File: src/rtl/ascon_ctrl_regs.sv
// ascon_ctrl_regs: register front-end, launch/busy/done FSM and watchdog for the ASCON core (irq_o with ASCON_CTRL_IRQ_EN).
// Latency: bus response one cycle after the sampled request; start_o one cycle after the START write.
// Backpressure: none, a request may be issued every cycle and is always answered.
module ascon_ctrl_regs #(
    parameter int STATE_WORDS    = 5,
    parameter int WORD_W         = 64,
    parameter int BUS_W          = 32,
    parameter int ADDR_W         = 8,
    parameter int ROUND_W        = 4,
    parameter int DEFAULT_ROUNDS = 12,
    parameter int TIMEOUT_CYC    = 1024
) (
    input  logic                          clk_i,
    input  logic                          rst_i,
    input  logic                          reg_valid_i,
    input  logic                          reg_write_i,
    input  logic [ADDR_W-1:0]             reg_addr_i,
    input  logic [BUS_W-1:0]              reg_wdata_i,
    output logic                          reg_rsp_valid_o,
    output logic [BUS_W-1:0]              reg_rdata_o,
    output logic                          reg_error_o,
    output logic                          start_o,
    output logic [ROUND_W-1:0]            rounds_o,
    output logic [STATE_WORDS*WORD_W-1:0] state_o,
    input  logic                          done_i,
    input  logic                          update_state_i,
    input  logic [STATE_WORDS*WORD_W-1:0] state_i
`ifdef ASCON_CTRL_IRQ_EN
    ,
    output logic                          irq_o
`endif
);

    localparam int STATE_BITS = STATE_WORDS * WORD_W;
    localparam int NSLICE     = STATE_BITS / BUS_W;
    localparam int WD_W       = (TIMEOUT_CYC > 0) ? $clog2(TIMEOUT_CYC + 1) : 1;

    typedef enum logic [1:0] {ST_IDLE, ST_LAUNCH, ST_WAIT} fsm_t;

    fsm_t                  fsm_q, fsm_d;
    logic [STATE_BITS-1:0] state_q, state_d;
    logic [ROUND_W-1:0]    rounds_q, rounds_d;
    logic [ROUND_W-1:0]    run_rounds_q, run_rounds_d;
    logic                  irq_en_q, irq_en_d;
    logic                  done_q, done_d;
    logic                  err_q, err_d;
    logic                  tout_q, tout_d;
    logic [WD_W-1:0]       wd_q, wd_d;
    logic                  rsp_vld_q;
    logic [BUS_W-1:0]      rdata_q, rdata_d;
    logic                  rsp_err_q, rsp_err_d;
    logic                  irq_q, irq_d;

    logic [ADDR_W-1:0]     k;
    logic                  aligned, busy, hit, launch;
    logic                  set_done, set_err, set_tout;
    logic [2:0]            clr;

    assign k       = reg_addr_i / ADDR_W'(BUS_W / 8);
    assign aligned = (reg_addr_i % ADDR_W'(BUS_W / 8)) == '0;
    assign busy    = (fsm_q != ST_IDLE);

    always_comb begin
        fsm_d        = fsm_q;
        state_d      = state_q;
        rounds_d     = rounds_q;
        run_rounds_d = run_rounds_q;
        irq_en_d     = irq_en_q;
        wd_d         = wd_q;
        rdata_d      = '0;
        rsp_err_d    = 1'b0;
        hit          = 1'b0;
        launch       = 1'b0;
        set_done     = 1'b0;
        set_err      = 1'b0;
        set_tout     = 1'b0;
        clr          = '0;

        // Misaligned addresses are treated like unmapped ones: error, no side effects.
        if (reg_valid_i) begin
            if (!aligned) begin
                rsp_err_d = 1'b1;
            end else if (k == '0) begin
                if (!reg_write_i) begin
                    rdata_d[1]            = irq_en_q;
                    rdata_d[8 +: ROUND_W] = rounds_q;
                end else begin
`ifdef ASCON_CTRL_IRQ_EN
                    irq_en_d = reg_wdata_i[1];
`endif
                    // While busy only an attempt to launch or change ROUNDS is a violation,
                    // so software can still toggle IRQ_EN with a read-modify-write.
                    if (busy) begin
                        if (reg_wdata_i[0] || (reg_wdata_i[8 +: ROUND_W] != rounds_q)) begin
                            rsp_err_d = 1'b1;
                            set_err   = 1'b1;
                        end
                    end else begin
                        rounds_d = reg_wdata_i[8 +: ROUND_W];
                        launch   = reg_wdata_i[0];
                    end
                end
            end else if (k == ADDR_W'(1)) begin
                if (!reg_write_i) rdata_d[3:0] = {tout_q, err_q, done_q, busy};
                else              clr          = reg_wdata_i[3:1];
            end else begin
                for (int j = 0; j < NSLICE; j++) begin
                    if (k == ADDR_W'(j + 2)) begin
                        hit = 1'b1;
                        if (!reg_write_i) begin
                            rdata_d = state_q[j*BUS_W +: BUS_W];
                        end else if (busy) begin
                            rsp_err_d = 1'b1;
                            set_err   = 1'b1;
                        end else begin
                            state_d[j*BUS_W +: BUS_W] = reg_wdata_i;
                        end
                    end
                end
                if (!hit) rsp_err_d = 1'b1;
            end
        end

        if (update_state_i) state_d = state_i;

        case (fsm_q)
            ST_IDLE: begin
                if (launch) begin
                    fsm_d        = ST_LAUNCH;
                    run_rounds_d = rounds_d;
                end
            end
            ST_LAUNCH: begin
                wd_d = '0;
                if (done_i) begin
                    fsm_d    = ST_IDLE;
                    set_done = 1'b1;
                end else begin
                    fsm_d = ST_WAIT;
                end
            end
            ST_WAIT: begin
                if (done_i) begin
                    fsm_d    = ST_IDLE;
                    set_done = 1'b1;
                end else if ((TIMEOUT_CYC != 0) && ((wd_q + WD_W'(1)) == WD_W'(TIMEOUT_CYC))) begin
                    fsm_d    = ST_IDLE;
                    set_tout = 1'b1;
                    set_err  = 1'b1;
                end else begin
                    wd_d = wd_q + WD_W'(1);
                end
            end
            default: fsm_d = ST_IDLE;
        endcase

        done_d = (done_q & ~clr[0]) | set_done;
        err_d  = (err_q  & ~clr[1]) | set_err;
        tout_d = (tout_q & ~clr[2]) | set_tout;
        irq_d  = irq_en_q & (done_q | err_q);
    end

    always_ff @(posedge clk_i or posedge rst_i) begin
        if (rst_i) begin
            fsm_q        <= ST_IDLE;
            state_q      <= '0;
            rounds_q     <= ROUND_W'(DEFAULT_ROUNDS);
            run_rounds_q <= ROUND_W'(DEFAULT_ROUNDS);
            irq_en_q     <= 1'b0;
            done_q       <= 1'b0;
            err_q        <= 1'b0;
            tout_q       <= 1'b0;
            wd_q         <= '0;
            rsp_vld_q    <= 1'b0;
            rdata_q      <= '0;
            rsp_err_q    <= 1'b0;
            irq_q        <= 1'b0;
        end else begin
            fsm_q        <= fsm_d;
            state_q      <= state_d;
            rounds_q     <= rounds_d;
            run_rounds_q <= run_rounds_d;
            irq_en_q     <= irq_en_d;
            done_q       <= done_d;
            err_q        <= err_d;
            tout_q       <= tout_d;
            wd_q         <= wd_d;
            rsp_vld_q    <= reg_valid_i;
            rdata_q      <= rdata_d;
            rsp_err_q    <= rsp_err_d;
            irq_q        <= irq_d;
        end
    end

    assign reg_rsp_valid_o = rsp_vld_q;
    assign reg_rdata_o     = rdata_q;
    assign reg_error_o     = rsp_err_q;
    assign start_o         = (fsm_q == ST_LAUNCH);
    assign rounds_o        = run_rounds_q;
    assign state_o         = state_q;
`ifdef ASCON_CTRL_IRQ_EN
    assign irq_o           = irq_q;
`endif

endmodule

File: config.mk
export PLATFORM = asap7
export DESIGN_NAME = ascon_ctrl_regs
export DESIGN_NICKNAME = d
export VERILOG_FILES = /design/src/rtl/ascon_ctrl_regs.sv
export SDC_FILE = /design/constraint.sdc
export NUM_CORES = 1
export LEC_CHECK = 0
export ABC_AREA = 1
export BUFFER_PORTS_ARGS = -buffer_cell BUFx3_ASAP7_75t_R
export CORE_AREA = 0.5 0.5 28.2 28.4
export CORNER = WC
export CTS_CLUSTER_DIAMETER = 10
export DETAILED_ROUTE_END_ITERATION = 6
export DIE_AREA = 0 0 28.7 28.9
export GPL_TIMING_DRIVEN = 0
export PLACE_DENSITY = 0.72
export SETUP_SLACK_MARGIN = 50.0
export SYNTH_ARGS = -nofsm -noshare
export SYNTH_HDL_FRONTEND = slang
export SYNTH_SLANG_ARGS = --single-unit
File: constraint.sdc
# times in ps, capacitances in fF
create_clock -name clk_i -period 3380 [get_ports clk_i]
set_input_delay 1014 -clock clk_i [delete_from_list [all_inputs] [get_ports clk_i]]
set_output_delay 1014 -clock clk_i [all_outputs]
set_load 5 [all_outputs]
== After elaboration in Yosys (flattened, before gate mapping) ==
Cells that the tools add are included.

* Add/sub/neg operators: 1
* Reductions and logical operators: 33
* Eq/ne operators: 22
* Mux-type cells: 175
* Bitwise gates (word level): 9

{| class="wikitable"
|+ Operator list
! cell !! count
|-
| $mux 320 || 5
|-
| $mux 32 || 46
|-
| $mux 1 || 99
|-
| $reduce_and 7->1 || 10
|-
| $mux 4 || 9
|-
| $reduce_bool 2->1 || 15
|-
| $mux 28 || 1
|-
| $eq 6x3->1 const B || 4
|-
| $eq 6x4->1 const B || 4
|-
| $mux 11 || 2
|-
| $pmux 11 s2 || 1
|-
| $mux 20 || 1
|-
| $logic_not 8->1 || 2
|-
| $mux 3 || 5
|-
| $eq 6x2->1 const B || 2
|-
| $ne 2x2->1 const B || 6
|-
| $add 11x1->11 const B || 1
|-
| $eq 11x11->1 const B || 1
|-
| $mux 2 || 4
|-
| $eq 6x1->1 const B || 1
|-
| $mux 6 || 1
|-
| $pmux 2 s3 || 1
|-
| $ne 4x4->1 || 1
|-
| $reduce_and 2->1 || 2
|-
| other kinds (10) || 16
|}

* Word-level logic and storage cells: 260
* Flip-flop bits (word level): 378
* Output and inout port bits: 359

== Depth between registers and ports, before layout ==
Gate-level depths: netlist of the first run.

* Depth after elaboration: 51
* Mapped depth: 11

== Worst setup path before layout of the first run ==
OpenSTA, ideal clock, no wires.

* Path kind: input -> register
* From: input port reg_addr_i[6]
* To: register state_q[168] (netlist: state_o[168])
* Path buffers: 2
* Setup time: 37.8 ps
* Arrival: 1328.1 ps
* Path slack: 2014.1 ps
* Required time: 3342.2 ps
* Stages on the path: 9
* Cell sequence: NOR2x2 NAND2x2 NOR2x2 INVx3 AND3x1 BUFx6f BUFx3 AOI22x1 NAND2x2

* Word-level cells in the longest chain between the ends: 3

{| class="wikitable"
|+ Ends and longest elaborated chain
! item !! RTL line !! source
|-
| start: declaration || 17 || <nowiki>input logic [ADDR_W-1:0] reg_addr_i,</nowiki>
|-
| $eq 6x1->1, or another cell as far along || 103 || <nowiki>end else if (k == ADDR_W'(1)) begin</nowiki>
|-
| $ne 2x2->1 (no line) / $reduce_bool 2->1 (equally long branches) || n/a ||
|-
| $reduce_and 7->1 (no line) * || n/a ||
|-
| end signal: assignment || 180 || <nowiki>state_q <= state_d;</nowiki>
|-
| end: declaration || 41 || <nowiki>logic [STATE_BITS-1:0] state_q, state_d;</nowiki>
|}

Every way passes the cells marked *; elsewhere a longest branch is shown, timed or not.
A chain may end at the register's enable or synchronous reset.

== Final worst setup path of the first run ==
* From: input port reg_addr_i[2]
* To: register rdata_q[9] (netlist: reg_rdata_o[9])

* Word-level cells in the longest chain between the ends: 36

{| class="wikitable"
|+ Ends and longest elaborated chain
! item !! RTL line !! source
|-
| $eq 6x2->1 || 108 || <nowiki>if (k == ADDR_W'(j + 2)) begin</nowiki>
|-
| $mux 32 || 108 ||
|-
| $mux 32 || 110 || <nowiki>if (!reg_write_i) begin</nowiki>
|-
| $mux 32 || 108 ||
|-
| $mux 32 || 110 ||
|-
| $mux 32 || 108 ||
|-
| $mux 32 || 103 ||
|-
| $mux 32 || 83 || <nowiki>end else if (k == '0) begin</nowiki>
|-
| [... 21 more ...] || n/a ||
|-
| $mux 32 || 108 ||
|-
| $mux 32 || 110 ||
|-
| $mux 32 || 108 ||
|-
| $mux 28 || 103 ||
|-
| $mux 4 * || 83 ||
|-
| $mux 32 * || 81 || <nowiki>if (!aligned) begin</nowiki>
|-
| $mux 32 * || 80 || <nowiki>if (reg_valid_i) begin</nowiki>
|-
| named net rdata_d[9] || 50 || <nowiki>logic [BUS_W-1:0] rdata_q, rdata_d;</nowiki>
|-
| end signal: assignment || 189 || <nowiki>rdata_q <= rdata_d;</nowiki>
|-
| end: declaration || 50 ||
|}

Mark *: on every way through the listed nets, which the timed path passes. The rest lies on a longest branch. The select of a mux whose other input is x is not followed.

==> flow_metrics.tcl, run 1 <==
set metrics [dict create \
    hold_path_depth 1 \
    clock_skew_ps 17.22 \
    coreArea_um2 768.9 \
    ys_types 37 \
    setup_viol_count_final 0 \
    ys_seq_elements 378 \
    cts_resized 0 \
    async_reset_ff_share_pct 100.0 \
    num-fill-cells 4393 \
    ant_nets 0 \
    synth_top_area_share_pct 41.09 \
    r2r_start "fsm_q[0]" \
    holdPathEnd "state_o[286]" \
    start_kind "input pin" \
    ys_warn_count 1 \
    maxCapViolCount 0 \
    slew_viol_final 0 \
    crit_type "input pin to register" \
    crit_slowest_cell "BUFx2" \
    route.m4.wl_mm 2.804 \
    endpoint_kind "register" \
    grt_pass1_wl_mm 20.03 \
    syn-instance-count 2539 \
    ios 725 \
    max_stage_delay_ps 113 \
    num_rows 103 \
    leakage_nw 4822 \
    drive_gt1_share_pct 30.12 \
    antenna_cells 0 \
    wl_m2_mm 4.668 \
    rsz0062_at_grt "false" \
    synth_commonest_cells "NAND2x1 (456), INVx1 (395), DFFASRHQNx1 (378)" \
    p_total_uw 277.8 \
    clk_latency_ps 146 \
    synth_area_um2 348.7 \
    grt-ovfl-total 0 \
    dieArea_um2 829.4 \
    max_freq_mhz 713.0 \
    dr.pass1.iters 4 \
    hold_buffers 0 \
    layout.nets 4045 \
    drt_iter0_drc 687 \
    h-tree-depth 1 \
    grt_usage_pct 21.32 \
    cts_buffers 26 \
    crit_path_frequent_cell "NAND3x1" \
    clk_pin_slew_ps 24 \
    cts_root_buf "BUFx8" \
    critical_path.max_fanout 10 \
    period_minus_slack_ps 1403 \
    cts_sinks 378 \
    start_util_pct 45.35 \
    ys_top_cells_by_area "DFFASRHQNx1 (41%), AOI22x1 (15%), NAND2x1 (11%), OR3x1 (7.4%), INVx1 (5.0%)" \
    grt_pass1_vias 27250 \
    period_share_pct 41.50 \
    r2r_end "state_o[279]" \
    holdCritPathClass "register to register" \
    cts_tree "built" \
    place_congestion 0.6275 \
    hold_viol 0 \
    yosys.area.top_type "DFFASRHQNx1" \
    power.density_mw_per_mm2 614.9 \
    worstRegToRegCells 8 \
    path_cells "BUFx3, INVx1, NOR2x2, NAND3x1, NOR2x1, BUFx2, NAND2x1, NAND3x1, AOI21x1, OAI21x1" \
    tightest_slew_ps 232.5 \
    syn_to_final_growth_pct 29.56 \
    vias 32930 \
    die_h_um 28.90 \
    critPathBufInv 3 \
    dp_hpwl_mm 11.51 \
    required_ps 3478 \
    die_x_um 28.70 \
    crit_family "simple AND/OR/NAND/NOR gates" \
    drc 0 \
    grt_max_degree 39 \
    synth_seq_area_share_pct 41.09 \
    postLayoutCoreUtil_pct 58.76 \
    clockBufferDepth 3 \
    avgSynthCellArea_um2 0.1373 \
    yosysMostFrequentCell "NAND2x1" \
    vdd_drop_max_v 0.0003891 \
    post-cts-setup-buffer-count 0 \
    min_from "state_o[286]" \
    reg2reg_slack_ps 2860 \
    post_drt_wl_per_cell_um 3.840 \
    ys.flop_type "DFFASRHQNx1" \
    status "completed" \
    m3_length_mm 7.160 \
    port_buffers 723 \
    worstPathArrival_ps 1501 \
    relSlewSlack_pct 27.35 \
    viasPerCell 8.322 \
    setup_tns_ps 0 \
    wl_mm 15.20 \
]
==> kinds of logic after synthesis <==
kind of cell	count (synthesis)	synth area share [%]
simple gates	978	25.95
compound gates	573	21.84
other cells	1	0.01254
flops	378	41.09
xor+xnor	5	0.2300
buf+inv	604	10.88
==> worst max-delay path by stage <==
stage	startpoint	to	slack [ps]	cells after the start
5_1_grt	reg_addr_i[2]	reg_rdata_o[6]	1994	10
4_1_cts	reg_addr_i[2]	reg_rdata_o[9]	2008	10
3_5_place_dp	reg_addr_i[2]	reg_rdata_o[9]	1862	10
2_1_floorplan	rst_i	rounds_o[2]	70	1
6_report	reg_addr_i[2]	reg_rdata_o[9]	1977	10
3_3_place_gp	rst_i	rounds_q[2]	-684	2
==> final cells by class <==
class                      count  area (µm²)  area share (%)
multi-input combinational   1556       167.5           37.07
sequential                   378       143.3           31.72
timing repair buffer         735       67.10           14.85
buffer                       199       19.97           4.421
inverter                     405       17.99           3.982
tie                          378       16.53           3.660
clock buffer                  36       9.944           2.201
tap                          258       7.523           1.665
clock inverter                12       1.968          0.4357
==> power by group <==
group | switching (mW) | total, mW | internal (mW)
combinational | 0.0532 | 0.0885 | 0.0315
sequential | 0.00591 | 0.0950 | 0.0882
clock | 0.0433 | 0.0944 | 0.0508
total | 0.102 | 0.278 | 0.170
==> placed cells by master, fill, tap and decap left out, drive strengths merged, types with 47 or more instances in the layout <==
cell,n
BUF,970
NAND2,481
INV,414
DFFASRHQN,378
TIEHI,378
AOI22,355
OR3,293
NOR2,83
OAI21,81
AND2,50
AO21,47
==> per-stage QoR <==
stage / worst slack [ps] / instance area [µm²] / std cells / hold slack [ps]
after floorplan: 69.72 / 365.2 / 2916 / 79.15
after global placement: -684.2 / 436.0 / 3897 / 81.09
after detailed placement: 1862 / 439.9 / 3909 / 82.58
after CTS: 2008 / 451.8 / 3957 / 82.34
after global routing: 1994 / 451.8 / 3957 / 83.91
final: 1977 / 451.8 / 3957 / 81.33
==> registers in the layout (all words and copies together) (netlist names) <==
register,cells
state_o,320
reg_rdata_o,32
wd_q,11
rounds_o,4
rounds_q,4
fsm_q,2
done_q,1
err_q,1
reg_error_o,1
reg_rsp_valid_o,1
tout_q,1
==> routing by layer <==
layer | vias up | global-route usage (%) | share of wire [%]
M7 | - | 0 | 0
M6 | 0 | 0 | 0.033
M5 | 6 | 4.221 | 3.7
M4 | 607 | 9.532 | 18
M3 | 4060 | 43.13 | 47
M2 | 17980 | 47.75 | 31
M1 | 10280 | - | -
No activity file was read; power rests on OpenSTA's default activity.
==> run 2: changes to the inputs <==
ABC_AREA = 0   (was 1)
CORE_AREA = 0.5 0.5 27.8 28   (was 0.5 0.5 28.2 28.4)
DIE_AREA = 0 0 28.3 28.5   (was 0 0 28.7 28.9)
PLACE_DENSITY = 0.73   (was 0.72)
clock period = 1230 ps   (was 3380 ps; I/O delays follow)
==> run 2 against run 1 <==
Compared with the run above: sequential cell count did not move; wire length fell by 3.2%; total power rose to 2.8 times the previous value; hold slack improved by 3.6 ps; first-iteration DRC count rose by 28%.
==> flow_metrics.tcl, run 2 <==
set metrics [dict create \
    cts_sinks 378 \
    ys_seq_elements 378 \
    clockBufferDepth 3 \
    async_reset_ff_share_pct 100.0 \
    period_minus_slack_ps 865.2 \
    hold_path_depth 1 \
    drive_gt1_share_pct 42.48 \
    r2r_start "fsm_q[0]" \
    layout.nets 4114 \
    critPathBufInv 4 \
    wl_mm 14.70 \
    holdCritPathClass "register to register" \
    cts_tree "built" \
    h-tree-depth 1 \
    crit_slowest_cell "DFFASRHQNx1" \
    hold_buffers 0 \
    die_x_um 28.30 \
    die_h_um 28.50 \
    maxCapViolCount 0 \
    min_from "wd_q[3]" \
    dieArea_um2 806.6 \
    post-cts-setup-buffer-count 0 \
    fin_cells 4022 \
    grt_pass1_wl_mm 19.65 \
    cts_resized 0 \
    avgSynthCellArea_um2 0.1288 \
    hold_slack_ps 84.90 \
    coreArea_um2 742.2 \
    endpoint_kind "output pin" \
    port_buffers 699 \
    num_rows 101 \
    crit_family "buffers and inverters" \
    mostFrequentLayoutCells "BUFx3 (746), DFFASRHQNx1 (378), TIEHIx1 (378)" \
    leakage_nw 5010 \
    grt_max_degree 85 \
    dr.pass1.iters 5 \
    start_kind "register" \
    clk_latency_ps 148 \
    dp_hpwl_mm 11.73 \
    viasPerCell 8.205 \
    slew_viol_final 0 \
    ys_types 41 \
    ys.flop_type "DFFASRHQNx1" \
    ant_nets 0 \
    ios 725 \
    layout_commonest_cell "BUFx3" \
    syn_to_final_growth_pct 29.60 \
    reg2reg_slack_ps 665 \
    max_stage_delay_ps 127 \
    place_congestion 0.6432 \
    critical_path.max_fanout 10 \
    path_cells "INVx1, NAND2x1, BUFx2, INVx1, BUFx3" \
    period_share_pct 70.34 \
    post_drt_wl_per_cell_um 3.656 \
    required_ps 861 \
    yosys.area.top_type "DFFASRHQNx1" \
    largest_reg_flops 320 \
    clock_skew_ps 17.46 \
    ys_warn_count 1 \
    holdPathEnd "wd_q[3]" \
    hold_viol 0 \
    worstPathArrival_ps 496 \
    clk_pin_slew_ps 25 \
    dp_slack_ps 357.4 \
    synth_commonest_cells "DFFASRHQNx1 (378), INVx1 (372), NOR2x1 (315)" \
    drc 0 \
    cp.depth 5 \
    worstRegToRegCells 7 \
    synth_top_area_share_pct 42.17 \
    yosysMostFrequentCell "DFFASRHQNx1" \
    cts_root_buf "BUFx8" \
    syn-instance-count 2638 \
    ys_top_cells_by_area "DFFASRHQNx1 (42%), OA21x2 (8.8%), NOR2x1 (8.1%), OR3x1 (7.8%), AND3x1 (5.4%)" \
    crit_path_frequent_cell "INVx1" \
    status "completed" \
    relSlewSlack_pct 36.22 \
    r2r_end "state_o[284]" \
    drt_iter0_drc 878 \
    start_util_pct 45.79 \
    grt_usage_pct 20.98 \
    crit_type "register to output pin" \
    max_freq_mhz 1156 \
    rsz0062_at_grt "false" \
    cts_buffers 28 \
    vias 33000 \
    dp.cells 3971 \
    power.density_mw_per_mm2 1777 \
    synth_area_um2 339.8 \
    synth_seq_area_share_pct 42.17 \
    num-fill-cells 4298 \
    vdd_drop_max_v 0.001746 \
    grt-ovfl-total 0 \
    tightest_slew_ps 204.1 \
    antenna_cells 0 \
    worst_slack_ps 364.8 \
    grt_pass1_vias 27470 \
    setup_viol_count_final 0 \
]
==> run 2: logic make-up (layout without fill, tap and decap cells) <==
family          after synthesis  count (layout)  share of synthesized area [%]
xor+xnor                     10              10                         0.4805
buf+inv                     619            1373                          10.64
other cells                   1             378                        0.01287
flops                       378             378                          42.17
compound gates              543             543                          18.35
simple gates               1087            1087                          28.35
==> run 2: worst max-delay path by stage <==
stage                   from         endpoint  slack, ps
6_report            fsm_q[0]          start_o        365
5_1_grt             fsm_q[0]          start_o        352
2_1_floorplan          rst_i      rounds_o[2]         91
3_5_place_dp   reg_addr_i[6]  reg_rdata_o[25]        357
4_1_cts             fsm_q[0]          start_o        373
3_3_place_gp           rst_i      rounds_q[2]       -204
==> run 2: report_power, final <==
part | leakage (nW) | switching [mW] | internal, mW
logic | 3810 | 0.123 | 0.100
registers | 953 | 0.0287 | 0.257
clock network | 251 | 0.126 | 0.143
total | 5010 | 0.278 | 0.500
==> run 2: layout make-up <==
type,instances,area (µm²),area share [%]
plain buffers,245,19.79,4.492
well taps,253,7.377,1.675
flip-flops and latches,378,143.3,32.54
repair buffers,703,62.90,14.28
clock inverters,14,3.689,0.8376
inverters,374,16.53,3.754
multi-input cells,1640,160.3,36.40
clock buffers,37,9.987,2.268
tie cells,378,16.53,3.754
==> run 2: stage by stage <==
stage                     utilization [%]  TNS [ps]  power (mW)  instance area, µm²
after floorplan                         -         0      0.4268               356.4
after global placement              57.25     -1024      0.5133               424.9
after detailed placement            57.50         0      0.5131               426.7
after CTS                           59.34         0      0.7761               440.4
after global routing                59.34         0      0.7955               440.4
final                               59.34         0      0.7827               440.4
==> run 2: metal layers <==
metal	GRT usage (%)	up-vias	wire, µm
M7	0	-	0
M6	0	0	15
M5	5.877	12	729
M4	9.689	656	2745
M3	39.62	4145	6581
M2	48.94	17600	4630
M1	-	10580	-
==> run 2: worst reg2reg max path: cells and delay by family (launching register included) <==
| kind | cells | stage delay (ps) |
|---|---|---|
| buffers and inverters | 2 | 123 |
| AND/OR/NAND/NOR | 3 | 175 |
| AO/OA/AOI/OAI | 2 | 96 |
| flip-flops | 1 | 127 |
==> run 3: changes to the inputs <==
clock period = 735 ps   (was 1230 ps; I/O delays follow)
==> run 3 against run 2 <==
Compared with the run above: sequential cell count did not move; first-iteration DRC count fell by 8.0%; sequential share of layout area about the same; combinational power grew 68%; global-route usage up 0.67 points; clock skew grew 1.6 ps; total power up 65%; worst setup slack got worse by 290 ps; wire length is 3.6% higher; register-to-register slack got worse by 520 ps.
==> flow_metrics.tcl, run 3 (synthesized netlist as in run 2, its figures left out) <==
set metrics [dict create \
    start_util_pct 45.79 \
    hold_slack_ps 84.11 \
    clock_skew_ps 19.08 \
    layout_commonest_cell "BUFx3" \
    slew_viol_final 0 \
    largest_reg_flops 320 \
    required_ps 515 \
    worstRegToRegCells 8 \
    power.density_mw_per_mm2 2942 \
    p_seq_share_pct 36.9 \
    post-cts-setup-buffer-count 1 \
    relSlewSlack_pct 15.67 \
    status "completed" \
    p_sw_share_pct 35.95 \
    post_drt_wl_per_cell_um 3.786 \
    multi_input_area_um2 160.3 \
    r2r_start "fsm_q[0]" \
    cts_buffers 29 \
    cp-endpoint "start_o" \
    pwr-share-clk_pct 33.7 \
    vdd_drop_max_v 0.003199 \
    vias 33430 \
    p_total_mw 1.295 \
    crit_type "register to output pin" \
    period_share_pct 90.40 \
    cts_tree "built" \
    grt-ovfl-total 0 \
    p_sw_uw 465.6 \
    max_freq_mhz 1505 \
    num-fill-cells 4356 \
    port_buffers 699 \
    grt_pass1_vias 27980 \
    start_kind "register" \
    grt_pass1_wl_mm 20.10 \
    route.m4.wl_mm 3.074 \
    worst_slack_ps 70.53 \
    ant_nets 0 \
    endpoint_kind "output pin" \
    holdCritPathClass "input pin to register" \
    r2r_end "state_o[281]" \
    clockBufferDepth 3 \
    coreArea_um2 742.2 \
    hold_buffers 0 \
    m3_length_mm 6.816 \
    dr.pass1.iters 5 \
    rsz0062_at_grt "false" \
    layout.nets 4117 \
    grt_max_degree 124 \
    setup_viol_count_final 0 \
    wl_mm 15.23 \
    place_congestion 0.6721 \
    p_comb_share_pct 29.4 \
    die_x_um 28.30 \
    critical_path.max_fanout 10 \
    viasPerCell 8.312 \
    crit_start "fsm_q[0]" \
    dp_hpwl_mm 11.81 \
    regArea_um2 143.3 \
    reg2reg_slack_ps 148 \
    num_rows 101 \
    dp.cells 3970 \
    h-tree-depth 1 \
    dieArea_um2 806.6 \
    fin_cells 4022 \
    cts_sinks 378 \
    maxCapViolCount 0 \
    p_int_uw 824.5 \
    cts_root_buf "BUFx8" \
    postLayoutCoreUtil_pct 59.31 \
    syn_to_final_growth_pct 29.54 \
    clk_pin_slew_ps 23 \
    grt_usage_pct 21.65 \
    tightest_slew_ps 269.9 \
    clk_latency_ps 152 \
    die_h_um 28.50 \
    hold_viol 0 \
    mostFrequentLayoutCells "BUFx3 (746), DFFASRHQNx1 (378), TIEHIx1 (378)" \
    wl_m2_mm 4.557 \
    worstPathArrival_ps 444 \
    dp_slack_ps 5.910 \
    drc 0 \
    period_minus_slack_ps 664.5 \
    cts_resized 0 \
    ios 725 \
    leakage_nw 5014 \
    drive_gt1_share_pct 42.48 \
    antenna_cells 0 \
    drt_iter0_drc 808 \
]
run 3: cell count changes in the layout (fill, tap and decap cells not counted), sizes merged:
cell | before | now
INV | 379 | 384
BUF | 985 | 982
CKINVDC | 9 | 7
run 3: final cells by class:
class                           count  area share (%)
Sequential cell                   378           32.55
Clock buffer                       32           2.116
Tap cell                          253           1.676
Inverter                          374           3.839
Multi-Input combinational cell   1640           36.42
Timing Repair Buffer              705           14.40
Clock inverter                     17          0.7452
Tie cell                          378           3.756
Buffer                            245           4.494
run 3: worst max-delay path: stages (launching register included):
cell and delay [ps]:
DFFASRHQNx1 105, INVx1 42, NAND2x1 29, BUFx2 56, INVx1 23, BUFx3 40
run 3: worst min-delay path by stage:
stage                start              end  slack (ps)  cells past startpoint
5_1_grt        reg_valid_i  reg_rsp_valid_o          78                      1
2_1_floorplan      wd_q[3]          wd_q[3]          80                      1
3_5_place_dp       wd_q[3]          wd_q[3]          85                      1
6_report       reg_valid_i  reg_rsp_valid_o          84                      1
4_1_cts        reg_valid_i  reg_rsp_valid_o          79                      1
3_3_place_gp       wd_q[3]          wd_q[3]          85                      1
run 3: power groups by stage:
stage | Combinational [mW] | Clock, mW | Sequential, mW
2_1_floorplan | 0.241 | 0 | 0.469
3_3_place_gp | 0.370 | 0 | 0.484
3_5_place_dp | 0.373 | 0 | 0.482
4_1_cts | 0.374 | 0.432 | 0.474
5_1_grt | 0.390 | 0.448 | 0.477
6_report | 0.381 | 0.437 | 0.477
run 3: layer usage:
layer  global-route usage (%)  part of all wire [%]  up-vias
M7                          0                     0        -
M6                          0                 0.072        0
M5                      6.178                   5.0       16
M4                      12.50                    20      772
M3                      41.15                    45     4304
M2                      47.63                    30    17750
M1                          -                     -    10590
run 3: per-stage QoR:
stage          cell area, µm²  setup TNS, ps
6_report                440.2              0
2_1_floorplan           356.6              0
3_5_place_dp            426.7              0
5_1_grt                 440.2              0
3_3_place_gp            425.1          -2186
4_1_cts                 439.3              0
